`src/rtl/ifetch_unit_if.sv`:
```
// Fetch-unit bus: instruction-memory port, decode handshake,
// redirect input and status outputs.
interface ifetch_unit_if #(
  parameter int CNT_W = 32
);
  logic             imem_req;
  logic [31:0]      imem_addr;
  logic             imem_rvalid;
  logic [31:0]      imem_rdata;
  logic             instr_valid;
  logic [31:0]      instr;
  logic [31:0]      instr_pc;
  logic             instr_ready;
  logic             redirect;
  logic [31:0]      redirect_pc;
  logic             misaligned;
  logic [CNT_W-1:0] fetch_count;

  modport master (
    output imem_req,
    output imem_addr,
    input  imem_rvalid,
    input  imem_rdata,
    output instr_valid,
    output instr,
    output instr_pc,
    input  instr_ready,
    input  redirect,
    input  redirect_pc,
    output misaligned,
    output fetch_count
  );

  modport slave (
    input  imem_req,
    input  imem_addr,
    output imem_rvalid,
    output imem_rdata,
    input  instr_valid,
    input  instr,
    input  instr_pc,
    output instr_ready,
    output redirect,
    output redirect_pc,
    input  misaligned,
    input  fetch_count
  );
endinterface

```
`src/rtl/ifetch_unit.sv`:
```
// Instruction fetch front end: single-outstanding imem requests,
// one instruction at a time to decode, redirect with in-flight kill.
module ifetch_unit #(
  parameter logic [31:0] RESET_PC = 32'h0000_0000,
  parameter int          CNT_W    = 32
) (
  input  logic          clk,
  input  logic          rst_n,
  ifetch_unit_if.master bus
);

  typedef enum logic [1:0] {
    IDLE,
    FETCH,
    WAIT,
    HOLD
  } state_e;

  localparam logic [31:0] NOP = 32'h0000_0013;

  state_e           state_q;
  logic [31:0]      pc_q;
  logic             kill_q;
  logic             vld_q;
  logic [31:0]      instr_q;
  logic [31:0]      ipc_q;
  logic             mis_q;
  logic [CNT_W-1:0] cnt_q;
  logic [31:0]      tgt_d;
  logic [CNT_W-1:0] cnt_d;

  assign tgt_d = {bus.redirect_pc[31:2], 2'b00};
  assign cnt_d = cnt_q + CNT_W'(1);

  // a redirect in FETCH suppresses the request to the stale pc
  assign bus.imem_req  = (state_q == FETCH) && !bus.redirect;
  assign bus.imem_addr = pc_q;

  assign bus.instr_valid = vld_q;
  assign bus.instr       = instr_q;
  assign bus.instr_pc    = ipc_q;
  assign bus.misaligned  = mis_q;
  assign bus.fetch_count = cnt_q;

  always_ff @(posedge clk or negedge rst_n) begin
    if (!rst_n) begin
      state_q <= IDLE;
      pc_q    <= RESET_PC;
      kill_q  <= 1'b0;
      vld_q   <= 1'b0;
      instr_q <= NOP;
      ipc_q   <= 32'h0;
      mis_q   <= 1'b0;
      cnt_q   <= '0;
    end else begin
      mis_q <= bus.redirect && (bus.redirect_pc[1:0] != 2'b00);
      unique case (state_q)
        IDLE: state_q <= FETCH;
        FETCH: begin
          if (bus.redirect) pc_q <= tgt_d;
          else state_q <= WAIT;
        end
        WAIT: begin
          if (bus.imem_rvalid) begin
            if (kill_q || bus.redirect) begin
              kill_q  <= 1'b0;
              state_q <= FETCH;
              if (bus.redirect) pc_q <= tgt_d;
            end else begin
              instr_q <= bus.imem_rdata;
              ipc_q   <= pc_q;
              pc_q    <= pc_q + 32'd4;
              vld_q   <= 1'b1;
              state_q <= HOLD;
            end
          end else if (bus.redirect) begin
            // response still owed; drop it when it lands
            pc_q   <= tgt_d;
            kill_q <= 1'b1;
          end
        end
        HOLD: begin
          if (bus.instr_ready) cnt_q <= cnt_d;
          if (bus.redirect) begin
            vld_q   <= 1'b0;
            pc_q    <= tgt_d;
            state_q <= FETCH;
          end else if (bus.instr_ready) begin
            vld_q   <= 1'b0;
            state_q <= FETCH;
          end
        end
        default: state_q <= IDLE;
      endcase
    end
  end

endmodule

```
`src/flat_wrapper.sv`:
```
// flat-port wrapper written by rule: the top's interface ports become plain ports
module ifetch_unit_flat 
#(
  parameter logic [31:0] RESET_PC = 32'h0000_0000,
  parameter int          CNT_W    = 32
)
  (clk, rst_n, bus_imem_req, bus_imem_addr, bus_imem_rvalid, bus_imem_rdata, bus_instr_valid, bus_instr, bus_instr_pc, bus_instr_ready, bus_redirect, bus_redirect_pc, bus_misaligned, bus_fetch_count);
  ifetch_unit_if #(.CNT_W(CNT_W)) bus_i ();
  input  logic clk;
  input  logic rst_n;
  output wire logic [$bits(bus_i.imem_req)-1:0] bus_imem_req;
  output wire logic [$bits(bus_i.imem_addr)-1:0] bus_imem_addr;
  input wire logic [$bits(bus_i.imem_rvalid)-1:0] bus_imem_rvalid;
  input wire logic [$bits(bus_i.imem_rdata)-1:0] bus_imem_rdata;
  output wire logic [$bits(bus_i.instr_valid)-1:0] bus_instr_valid;
  output wire logic [$bits(bus_i.instr)-1:0] bus_instr;
  output wire logic [$bits(bus_i.instr_pc)-1:0] bus_instr_pc;
  input wire logic [$bits(bus_i.instr_ready)-1:0] bus_instr_ready;
  input wire logic [$bits(bus_i.redirect)-1:0] bus_redirect;
  input wire logic [$bits(bus_i.redirect_pc)-1:0] bus_redirect_pc;
  output wire logic [$bits(bus_i.misaligned)-1:0] bus_misaligned;
  output wire logic [$bits(bus_i.fetch_count)-1:0] bus_fetch_count;
  assign bus_imem_req = bus_i.imem_req;
  assign bus_imem_addr = bus_i.imem_addr;
  assign bus_i.imem_rvalid = bus_imem_rvalid;
  assign bus_i.imem_rdata = bus_imem_rdata;
  assign bus_instr_valid = bus_i.instr_valid;
  assign bus_instr = bus_i.instr;
  assign bus_instr_pc = bus_i.instr_pc;
  assign bus_i.instr_ready = bus_instr_ready;
  assign bus_i.redirect = bus_redirect;
  assign bus_i.redirect_pc = bus_redirect_pc;
  assign bus_misaligned = bus_i.misaligned;
  assign bus_fetch_count = bus_i.fetch_count;
  ifetch_unit #(.RESET_PC(RESET_PC), .CNT_W(CNT_W)) u_core (.clk(clk), .rst_n(rst_n), .bus(bus_i));
endmodule
```
`config.mk`:
```
export PLATFORM = asap7
export DESIGN_NAME = ifetch_unit_flat
export DESIGN_NICKNAME = d
export VERILOG_FILES = /design/src/rtl/ifetch_unit_if.sv /design/src/rtl/ifetch_unit.sv /design/src/flat_wrapper.sv
export SDC_FILE = /design/constraint.sdc
export NUM_CORES = 1
export LEC_CHECK = 0
export BUFFER_PORTS_ARGS = -buffer_cell BUFx2_ASAP7_75t_R
export CORE_MARGIN = 1.2
export CORE_UTILIZATION = 59
export CORNER = TC
export CTS_CLUSTER_DIAMETER = 30
export DETAILED_ROUTE_END_ITERATION = 7
export PLACE_DENSITY_LB_ADDON = 0.25
export REMOVE_ABC_BUFFERS = 1
export SETUP_SLACK_MARGIN = 40.0
export SLEW_MARGIN = 15
export SYNTH_ARGS = -nofsm -noshare
export SYNTH_HDL_FRONTEND = slang
export SYNTH_SLANG_ARGS = --single-unit
```
`constraint.sdc`:
```
# times in ps, capacitances in fF
create_clock -name clk -period 502 [get_ports clk]
set_input_delay 25.1 -clock clk [delete_from_list [all_inputs] [get_ports clk]]
set_output_delay 25.1 -clock clk [all_outputs]
set_load 3 [all_outputs]
```
Word level (Yosys, flattened, before mapping)
Cells that the tools add are included.
- $add $sub $neg: 2
- equal/unequal tests: 8
- muxes and demuxes: 18
- bitwise logic cells: 1
- reduce and logical (&&, ||, !) cells: 15
- operators by type and width (kind ; number):
    $mux 32 ; 3
    $pmux 32 s2 ; 1
    $add 32x1->32 const B ; 1
    $add 32x3->32 const B ; 1
    $mux 2 ; 5
    $reduce_and 3->1 ; 3
    $pmux 2 s4 ; 1
    $reduce_bool 2->1 ; 4
    $mux 1 ; 7
    $ne 2x2->1 const B ; 3
    $eq 2x2->1 const B ; 2
    $reduce_and 4->1 ; 1
    $ne 3x3->1 const B ; 1
    $eq 2x1->1 const B ; 1
    $logic_and 1x1->1 ; 2
    $logic_not 2->1 ; 1
    $ne 2x1->1 const B ; 1
    $pmux 1 s2 ; 1
    $reduce_and 2->1 ; 1
    $reduce_or 2->1 ; 1
    $logic_not 1->1 ; 1
    $logic_or 1x1->1 ; 1
    $not 1->1 ; 1
- register bits: 133
- bits of input ports: 69
- output and inout port bits: 131

Logic depth before layout (Yosys ltp)
Gate-level depths: netlist (run 1).
- depth in word-level cells: 4
- gate-level depth with buffers: 8
- gate-level depth less buffers: 5

Worst setup path before layout (run 1)
Ideal clock, no wire load.
- path kind: flip-flop to flip-flop
- start: reg u_core.pc_q[2], in the netlist u_core.bus.imem_addr[2]
- end: reg u_core.pc_q[25], in the netlist u_core.bus.imem_addr[25]
- library setup time: 27.0 ps
- data arrival time: 318.8 ps
- path slack: 156.2 ps
- stages on the path, launching flop included: 9
- path buffers: 3
- clock period less this slack: 345.8 ps
- path through: DFFASRHQNx1 -> OR3x1 -> BUFx2 -> OR4x1 -> BUFx2 -> BUFx2 -> OR3x1 -> AO32x1 -> AOI22x1
- word-level cells in the longest chain between the ends: 4
- ends and longest elaborated chain (item ; line ; source):
    start, declared ; ifetch_unit.sv:22 ; logic [31:0] pc_q;
    start signal, assigned ; ifetch_unit.sv:60 ; if (bus.redirect) pc_q <= tgt_d;
    start signal, assigned ; ifetch_unit.sv:68 ; if (bus.redirect) pc_q <= tgt_d;
    start signal, assigned ; ifetch_unit.sv:72 ; pc_q <= pc_q + 32'd4;
    $add 32x3->32 ; ifetch_unit.sv:72 ;
    $mux 32 ; ifetch_unit.sv:65 ; if (kill_q || bus.redirect) begin
    $mux 32 ; ifetch_unit.sv:64 ; if (bus.imem_rvalid) begin
    $pmux 32 s2 ; ifetch_unit.sv:57 ; unique case (state_q)
Every way passes these cells.
A chain may end at the register's enable or synchronous reset.

Worst setup path in the final report (run 1)
- start: reg u_core.state_q[1]
- end: reg u_core.cnt_q[25], in the netlist u_core.bus.fetch_count[25]
- word-level cells in the longest chain between the ends: 2
- ends and longest elaborated chain (item ; line ; source):
    start, declared ; ifetch_unit.sv:21 ; state_e state_q;
    start signal, assigned ; ifetch_unit.sv:47 ; state_q <= IDLE;
    start signal, assigned ; ifetch_unit.sv:58 ; IDLE: state_q <= FETCH;
    start signal, assigned ; ifetch_unit.sv:61 ; else state_q <= WAIT;
    $eq 2x2->1 ; ifetch_unit.sv:57 ;
    $reduce_and 2->1 (no source line) ; n/a ;
    end signal, assigned ; ifetch_unit.sv:83 ; if (bus.instr_ready) cnt_q <= cnt_d;
    end, declared ; ifetch_unit.sv:28 ; logic [CNT_W-1:0] cnt_q;
Every way passes these cells.

==> impl_metrics.ini, run 1 <==
[run_status]
status = completed

[floorplanning]
rows = 47
io_pins = 200
coreArea_sq_um = 163.1
die_w_microns = 15.33
die_y_microns = 15.33
die_area_sq_um = 235.0
start_util = 0.6048

[synth]
yosys_warnings = 1
synth_cell_types = 34
yosysTopAreaCell = DFFASRHQNx1
syn_area_per_cell_sq_um = 0.1429
yosysMostFrequentCell = INVx1
syn_area_sq_um = 98.63
ys.flop_type = DFFASRHQNx1
synth_common_cells = 141 x INVx1, 133 x DFFASRHQNx1, 59 x AO21x1
synth.area.top_cells = DFFASRHQNx1 51%, INVx1 6.3%, AO21x1 5.2%
synth_top_cell_area_share = 0.5112
syn_inst = 690
seq_area_frac_synth = 0.5112
async_reset_ff_frac = 1.000
ys_ff_latch = 133

[worst_setup_path]
worstPathArrival_ps = 444
crit_required_ps = 565
worstRegToRegCells = 5
end_kind = flip-flop
cp_max_fo = 18
crit_type = reg -> reg
worstSetupStartpointType = flip-flop

[detailed_routing]
avgRoutedWirePerCell_microns = 1.936
first_iter_violations = 228
vias = 8356
drt_first_pass_iters = 4
routed_wl_mm = 2.418
avgViaCountPerCell = 6.690
ant_nets = 0
drcViolationCount = 0

[global_routing]
grt_pass1_wl_mm = 3.744
grt_pass1_vias = 7679
overflow = 0
grt_usage = 0.1237
grt_max_degree = 75

[sta]
post-route-min-period_ps = 380.3
grt_setup_unrepaired = false
fin_crit_sh = 0.7576
maxSlewViolCount = 0
skew_ps = 6.471
slew-limit-headroom = 0.3636
setup_viol = 0
hold_viol = 0
max_freq_mhz = 2630
worst_pin_slew_ps = 203.6
setup_tns_ps = 0

[final_layout]
final_cell_area_sq_um = 134.4
fillers = 695
fin_nets = 1211
area.growth.synth_to_final_pct = 36.26
drive_gt1_frac = 0.4346
antennaDiodeCount = 0

[power]
worst_ir_drop_vdd_mv = 3.468
p_comb_frac = 0.392
swShare = 0.3702
cell_internal_pwr_w = 0.0008578
seqPwrFrac = 0.376
power.density_mw_per_mm2 = 10140
p_sw_w = 0.0005043
clkPwrFrac = 0.232
leakagePower_nw = 95.04

[run]
maxCapViolations = 0

[clock_network]
cts-htree-levels = 4
path_clk_slew_ps = 15
postCtsSetupBuffers = 0
clk_path_buf_depth = 2
cts_root_buf = BUFx4
cts_buffers = 17
clk_latency_ps = 85
cts_tree = done
clock_sinks = 133

[worst_hold_path]
hold_depth = 5
hold_path.class = in -> reg

[placed_design]
place_congestion = 0.5762
dp_hpwl_mm = 1.582
dpl_cell_area_sq_um = 119.3
port_buffers = 199
[power by group through the flow]
| stage | Combinational, W | Sequential [W] | Clock (W) |
|---|---|---|---|
| detailed placement | 0.000509 | 0.000515 | 0 |
| finish | 0.000533 | 0.000512 | 0.000317 |
| global placement | 0.000506 | 0.000512 | 0 |
| floorplan | 0.000342 | 0.000504 | 0 |
| CTS | 0.000529 | 0.000509 | 0.000317 |
| global route | 0.000556 | 0.000518 | 0.000328 |
[registers in the layout (all words and copies together), names as in the netlist]
register	flops
u_core.bus.instr	32
u_core.bus.instr_pc	32
u_core.bus.instr_valid	1
u_core.state_q	2
u_core.kill_q	1
u_core.bus.misaligned	1
u_core.bus.imem_addr	32
u_core.bus.fetch_count	32
[through the flow]
stage	utilization	worst slack (ps)	power [W]	cells	hold WS (ps)
floorplan	-	-105.5	0.0008455	782	-1.568
global placement	0.7315	134.2	0.001018	1081	52.24
detailed placement	0.7315	133.9	0.001023	1081	52.52
CTS	0.8218	126.7	0.001356	1244	0.1999
global route	0.8241	115.8	0.001402	1249	0.4160
finish	0.8241	121.7	0.001362	1249	2.503
[per-layer routing]
layer | track usage | wire length [microns] | vias to the layer above
M2 | 0.2805 | 788 | 4450
M1 | - | - | 3033
M6 | 0 | 0 | 0
M5 | 0.03003 | 84 | 0
M7 | 0 | 0 | -
M3 | 0.2479 | 1168 | 769
M4 | 0.04907 | 378 | 104
[placed cells by master, fill, tap and decap left out, types with 26 or more instances in the layout]
| master | count |
|---|---|
| AND2x2 | 50 |
| AO21x1 | 59 |
| BUFx2 | 335 |
| DFFASRHQNx1 | 133 |
| INVx1 | 141 |
| NAND2x1 | 35 |
| OA21x2 | 40 |
| OR3x1 | 26 |
| OR4x1 | 26 |
| TIEHIx1 | 133 |
[worst paths after layout]
kind / from / to / slack (ps)
max: u_core.state_q[1] / u_core.bus.fetch_count[25] / 122
min: bus_instr_ready / u_core.state_q[1] / 3
max reg2reg: u_core.state_q[1] / u_core.bus.fetch_count[25] / 122
min reg2reg: u_core.bus.instr_pc[31] / u_core.bus.instr_pc[31] / 60
max in group asynchronous: rst_n / u_core.state_q[0] / 379
min in group asynchronous: rst_n / u_core.bus.instr[10] / 7
[final cells by class]
class / instances / area (sq um) / share of cell area
flip-flops and latches: 133 / 50.42 / 0.3751
multi-input cells: 375 / 38.93 / 0.2897
repair buffers: 341 / 25.15 / 0.1871
inverters: 141 / 6.167 / 0.04589
tie cells: 133 / 5.817 / 0.04329
clock buffers: 23 / 4.374 / 0.03255
well taps: 94 / 2.741 / 0.02039
clock inverters: 9 / 0.8019 / 0.005967
[logic make-up after synthesis]
logic type | after synthesis | share of synthesized area
buffers and inverters | 181 | 0.09372
XOR/XNOR | 30 | 0.04937
AO/OA/AOI/OAI | 156 | 0.1669
flip-flops | 133 | 0.5112
other | 1 | 0.0004435
AND/OR/NAND/NOR | 189 | 0.1784
[worst max-delay path, cell delays in order, from the launching register on]
cell,delay [ps]
DFFASRHQNx1,83
OR2x2,34
OR5x1,70
OR4x2,80
OR5x1,56
XNOR2x2,31
[what timing repair did]
item,4_1_cts,5_1_grt
gates resized for setup,0,0
hold buffers,131,5
endpoints found under the hold margin,142,5
Note: power is estimated with default switching activity, not from simulation.
==> inputs of run 2 (changes only) <==
--- a/config.mk
+++ b/config.mk
@@ -5,9 +5,10 @@
 export SDC_FILE = /design/constraint.sdc
 export NUM_CORES = 1
 export LEC_CHECK = 0
+export ABC_AREA = 1
 export BUFFER_PORTS_ARGS = -buffer_cell BUFx2_ASAP7_75t_R
 export CORE_MARGIN = 1.2
-export CORE_UTILIZATION = 59
+export CORE_UTILIZATION = 55
 export CORNER = TC
 export CTS_CLUSTER_DIAMETER = 30
 export DETAILED_ROUTE_END_ITERATION = 7
==> constraint.sdc (replaced) <==
# times in ps, capacitances in fF
create_clock -name clk -period 385 [get_ports clk]
set_input_delay 19.25 -clock clk [delete_from_list [all_inputs] [get_ports clk]]
set_output_delay 19.25 -clock clk [all_outputs]
set_load 3 [all_outputs]
==> run 2 against run 1 <==
Global-route usage fell by 0.99 points. Register-to-register slack worse by 79 ps. Count of clock-buffer cells in the layout fell by 2. Sequential power is 54% higher. Largest cell class unchanged.
==> impl_metrics.ini, run 2 <==
[run_status]
status = completed

[floorplanning]
die_w_microns = 16.54
die_y_microns = 16.54
coreArea_sq_um = 194.1
io_pins = 200
rows = 51
die_area_sq_um = 273.6
start_util = 0.5668

[power]
cell_internal_pwr_w = 0.001359
clkPwrFrac = 0.186
swShare = 0.4053
power.density_mw_per_mm2 = 15150
leakagePower_nw = 106.7
p_comb_frac = 0.469
seqPwrFrac = 0.345
p_sw_w = 0.0009262
worst_ir_drop_vdd_mv = 4.852

[worst_setup_path]
crit_type = reg -> reg
cp_slowest_cell = DFFASRHQNx1
crit_family = simple AND/OR/NAND/NOR gates
cp_max_fo = 89
worstPathCellList = INVx2, NOR2x1, AND3x1, BUFx10, NOR2x1, AO21x1, BUFx2
end_kind = flip-flop
critical_path.max_stage_delay_ps = 77
worstPathArrival_ps = 418
crit_required_ps = 461
worstPathBufferInverterCount = 3
worstSetupStartpointType = flip-flop
cp_common_cell = NOR2x1

[synth]
syn_area_sq_um = 110.0
yosys_warnings = 1
seq_area_frac_synth = 0.4583
synth_cell_types = 35
ys_ff_latch = 133
async_reset_ff_frac = 1.000
synth.area.top_cells = DFFASRHQNx1 46%, NOR2x1 9.7%, AO21x1 7.2%
syn_inst = 817
synth_common_cells = 148 x INVx1, 133 x DFFASRHQNx1, 122 x NOR2x1
yosysTopAreaCell = DFFASRHQNx1
ys.flop_type = DFFASRHQNx1
syn_area_per_cell_sq_um = 0.1346
synth_top_cell_area_share = 0.4583
yosysMostFrequentCell = INVx1

[placed_design]
place_congestion = 0.5669
port_buffers = 199
dpl_cell_area_sq_um = 132.0
dp_hpwl_mm = 1.793
dp_cells = 1231
dp_slack_ps = 45.34

[detailed_routing]
avgRoutedWirePerCell_microns = 1.775
drt_first_pass_iters = 4
wl_m2_microns = 882
wl_m3_mm = 1.309
first_iter_violations = 156
vias = 8983
drcViolationCount = 0
ant_nets = 0
avgViaCountPerCell = 6.221
routed_wl_mm = 2.563
wl_m4_microns = 279

[final_layout]
final_common_cell = BUFx2
final_cell_area_sq_um = 150.8
area.growth.synth_to_final_pct = 37.10
layout_common_cells = 376 x BUFx2, 148 x INVx1, 133 x DFFASRHQNx1, 133 x TIEHIx1, 122 x NOR2x1
antennaDiodeCount = 0
fillers = 960
drive_gt1_frac = 0.3838
multi_input_area_sq_um = 50.14
fin_nets = 1398
seq_area_sq_um = 50.42
instances_no_fill = 1444
postLayoutCoreUtil = 0.7771

[clock_network]
cts-htree-levels = 4
clk_latency_ps = 85
cts_tree = done
cts_root_buf = BUFx4
clock_sinks = 133
clk_path_buf_depth = 2
cts_buffers = 17
path_clk_slew_ps = 16

[sta]
skew_ps = 6.315
fin_crit_sh = 0.8884
hold_ws_ps = 3.774
maxSlewViolCount = 0
grt_setup_unrepaired = false
setup_ws_ps = 42.97
slew-limit-headroom = 0.5166
post-route-min-period_ps = 342.0
max_freq_mhz = 2924
hold_viol = 0
setup_viol = 0
worst_pin_slew_ps = 154.7

[global_routing]
grt_usage = 0.1138
grt_pass1_wl_mm = 4.129
grt_pass1_vias = 8583
overflow = 0
grt_max_degree = 90

[worst_hold_path]
hold_path.class = in -> reg

[run]
maxCapViolations = 0
==> run 2: cell types whose count changed in the layout (fill, tap and decap cells not counted), moves of 25 or more <==
cell	delta
AO21x1	+32
AOI21x1	+33
AND3x1	+39
NOR2x1	+105
XNOR2x2	-25
BUFx2	+41
==> run 2: power groups by stage <==
stage | clock network, W | logic (W) | registers [W]
floorplan | 0 | 0.000711 | 0.000775
global placement | 0 | 0.000968 | 0.000793
detailed placement | 0 | 0.000977 | 0.000795
CTS | 0.000427 | 0.00106 | 0.000787
global route | 0.000441 | 0.00112 | 0.000800
finish | 0.000424 | 0.00107 | 0.000789
==> run 2: worst reg2reg max path, delay by kind of cell (launching register included) <==
family | cells | stage delay, ps
compound gates | 1 | 28
buf+inv | 3 | 86
simple gates | 3 | 144
flops | 1 | 77
==> run 2: cell families (layout without fill, tap and decap cells) <==
| kind of cell | count (synthesis) | in the layout | synth area share |
|---|---|---|---|
| XOR/XNOR | 27 | 27 | 0.03963 |
| AND/OR/NAND/NOR | 296 | 296 | 0.2534 |
| AO/OA/AOI/OAI | 175 | 175 | 0.1628 |
| other | 1 | 133 | 0.0003976 |
| flip-flops | 133 | 133 | 0.4583 |
| buffers and inverters | 185 | 578 | 0.08549 |
==> run 2: through the flow <==
stage	power, W	TNS [ps]
after global placement	0.001761	0
after CTS	0.002280	0
after floorplan	0.001486	-18651
after global routing	0.002364	0
after detailed placement	0.001772	0
final	0.002285	0
==> run 2: repair_timing <==
item                       CTS  global route
setup endpoints to repair    0            13
setup buffers                0             2
hold endpoints to repair   125             4
hold buffers               175             4
==> run 2: path summary, 6_finish.rpt <==
path | from | endpoint | slack [ps] | cells after the start
max | u_core.state_q[0] | u_core.bus.instr[4] | 43 | 7
min | bus_redirect_pc[26] | u_core.bus.imem_addr[26] | 4 | 6
max reg2reg | u_core.state_q[0] | u_core.bus.instr[4] | 43 | 7
min reg2reg | u_core.bus.fetch_count[31] | u_core.bus.fetch_count[31] | 57 | 1
max in group asynchronous | rst_n | u_core.bus.instr[12] | 322 | 5
min in group asynchronous | rst_n | u_core.bus.instr_pc[18] | 6 | 5
==> run 2: cell type report <==
type	instances	area share
timing repair buffer	390	0.1927
tap	102	0.01972
clock inverter	11	0.008411
multi-input combinational	498	0.3325
clock buffer	21	0.02775
tie	133	0.03857
inverter	156	0.04611
sequential	133	0.3343
==> run 2: per-layer routing <==
metal / vias up / share of wire / GRT usage
M1: 3449 / - / -
M2: 4805 / 0.34 / 0.2469
M3: 619 / 0.51 / 0.2398
M4: 110 / 0.11 / 0.03811
M5: 0 / 0.036 / 0.02953
M6: 0 / 0 / 0
M7: - / 0 / 0
==> inputs of run 3 (changes only) <==
--- a/config.mk
+++ b/config.mk
@@ -5,10 +5,9 @@
 export SDC_FILE = /design/constraint.sdc
 export NUM_CORES = 1
 export LEC_CHECK = 0
-export ABC_AREA = 1
 export BUFFER_PORTS_ARGS = -buffer_cell BUFx2_ASAP7_75t_R
 export CORE_MARGIN = 1.2
-export CORE_UTILIZATION = 55
+export CORE_UTILIZATION = 59
 export CORNER = TC
 export CTS_CLUSTER_DIAMETER = 30
 export DETAILED_ROUTE_END_ITERATION = 7
==> constraint.sdc (replaced) <==
# times in ps, capacitances in fF
create_clock -name clk -period 420 [get_ports clk]
set_input_delay 21 -clock clk [delete_from_list [all_inputs] [get_ports clk]]
set_output_delay 21 -clock clk [all_outputs]
set_load 3 [all_outputs]
==> run 3 against run 2 <==
Non-clock buffer count is 26 lower. Count of clock-buffer cells in the layout increased by 7. Power fell by 27%. Clock skew grew 5.0 ps. Global-route usage grew 1.4 points. Sequential share of layout area up 3.3 points. Fmax down 6.0%. Register-to-register slack improved by 13 ps. Routed wire length decreased by 1.9%. Clock power is 5.7% lower. Largest cell class unchanged. Largest power group unchanged.
==> impl_metrics.ini, run 3 (synthesized netlist as in run 1, its figures left out) <==
[floorplanning]
die_w_microns = 15.33
start_util = 0.6048
die_y_microns = 15.33
io_pins = 200
die_area_sq_um = 235.0
rows = 47
coreArea_sq_um = 163.1

[power]
leakagePower_nw = 98.87
worst_ir_drop_vdd_mv = 4.197
power.density_mw_per_mm2 = 12160
power_w = 0.001668

[placed_design]
place_congestion = 0.5684
dp_cells = 1086
dp_slack_ps = 52.90
port_buffers = 199
dp_hpwl_mm = 1.595

[worst_setup_path]
worstPathArrival_ps = 442
crit_type = reg -> reg
cp_max_fo = 18
crit_required_ps = 498
end_kind = flip-flop
reg2reg_slack_ps = 56
worstSetupStartpointType = flip-flop

[final_layout]
final_common_cell = BUFx2
antennaDiodeCount = 0
instances_no_fill = 1272
area.growth.synth_to_final_pct = 39.04
fin_nets = 1234
postLayoutCoreUtil = 0.8409
layout_common_cells = 352 x BUFx2, 141 x INVx1, 133 x DFFASRHQNx1, 133 x TIEHIx1, 59 x AO21x1
drive_gt1_frac = 0.4465

[global_routing]
overflow = 0
grt_pass1_vias = 7906
grt_pass1_wl_mm = 3.838
grt_usage = 0.1279
grt_max_degree = 75
m4_usage = 0.04890
m2_usage = 0.2759
use_m3 = 0.2651
grt.busiest_layer = M2

[sta]
fin_crit_sh = 0.8659
grt_setup_unrepaired = false
maxSlewViolCount = 0
skew_ps = 11.34
setup_viol = 0
max_freq_mhz = 2750
setup_ws_ps = 56.32
hold_viol = 0
slew-limit-headroom = 0.6183
post-route-min-period_ps = 363.7
setup_tns_ps = 0
worst_pin_slew_ps = 122.1

[run]
maxCapViolations = 0

[detailed_routing]
avgRoutedWirePerCell_microns = 1.976
vias = 8524
drt_first_pass_iters = 4
first_iter_violations = 279
avgViaCountPerCell = 6.701
drcViolationCount = 0
routed_wl_mm = 2.514
ant_nets = 0

[run_status]
status = completed

[clock_network]
cts_buffers = 17
clk_path_buf_depth = 2
clock_sinks = 133
cts_root_buf = BUFx4
cts_tree = done
clk_latency_ps = 88
path_clk_slew_ps = 16
cts-htree-levels = 4

[worst_hold_path]
hold_path.class = in -> reg
run 3: changes by cell type in the layout (fill, tap and decap cells not counted), moves of 16 or more:
cell	previous run	this run
NAND2x1	51	35
XNOR2x2	0	25
XOR2x2	25	1
AND3x1	46	7
OR4x1	4	25
BUFx2	376	352
AOI21x1	39	6
AO21x1	91	59
NOR2x1	122	17
AO32x1	0	20
OR3x1	7	26
OA21x2	16	40
AND2x2	31	50
run 3: worst max-delay path: stages, from the launching register on:
cell	delay [ps]
DFFASRHQNx1	78
OR3x1	64
OR4x2	84
OR4x1	53
AO21x1	23
AO221x1	28
BUFx2	19
run 3: cell type report:
cell class              instances  area [sq um]
flip-flops and latches        133         50.42
multi-input cells             375         38.94
repair buffers                364         27.51
fillers                       641         25.95
inverters                     141         6.167
tie cells                     133         5.817
clock buffers                  28         5.205
well taps                      94         2.741
clock inverters                 4        0.3353
run 3: routing by layer:
layer / share of wire / up-vias / wire length [microns]
M1: - / 3078 / -
M7: 0 / - / 0
M5: 0.041 / 0 / 102
M4: 0.15 / 129 / 382
M3: 0.50 / 778 / 1260
M6: 0 / 0 / 0
M2: 0.31 / 4539 / 768
run 3: final timing paths:
| kind | start | to | cells after the start |
|---|---|---|---|
| min reg2reg | u_core.bus.instr_pc[14] | u_core.bus.instr_pc[14] | 1 |
| min | bus_imem_rvalid | u_core.state_q[0] | 5 |
| max | u_core.bus.imem_addr[2] | u_core.bus.imem_addr[26] | 6 |
| min in group asynchronous | rst_n | u_core.bus.instr[0] | 6 |
| max reg2reg | u_core.bus.imem_addr[2] | u_core.bus.imem_addr[26] | 6 |
| max in group asynchronous | rst_n | u_core.bus.instr_pc[4] | 9 |
run 3: stage by stage:
| step | area, sq um | hold slack [ps] |
|---|---|---|
| after global routing | 137.1 | 1.858 |
| final | 137.1 | 2.664 |
| after detailed placement | 119.9 | 48.58 |
| after floorplan | 101.3 | -5.668 |
| after CTS | 136.5 | 2.867 |
| after global placement | 119.9 | 48.01 |
run 3: where the power goes:
group	switching, W	internal, W
logic	0.000361	0.000297
clock network	0.000146	0.000254
registers	0.0000925	0.000518
run 3: repair_timing:
action | 4_1_cts | 5_1_grt
hold buffers | 152 | 0
setup endpoints to repair | 0 | 3
endpoints found under the hold margin | 144 | 0
setup buffers | 0 | 0
resized for setup | 0 | 1
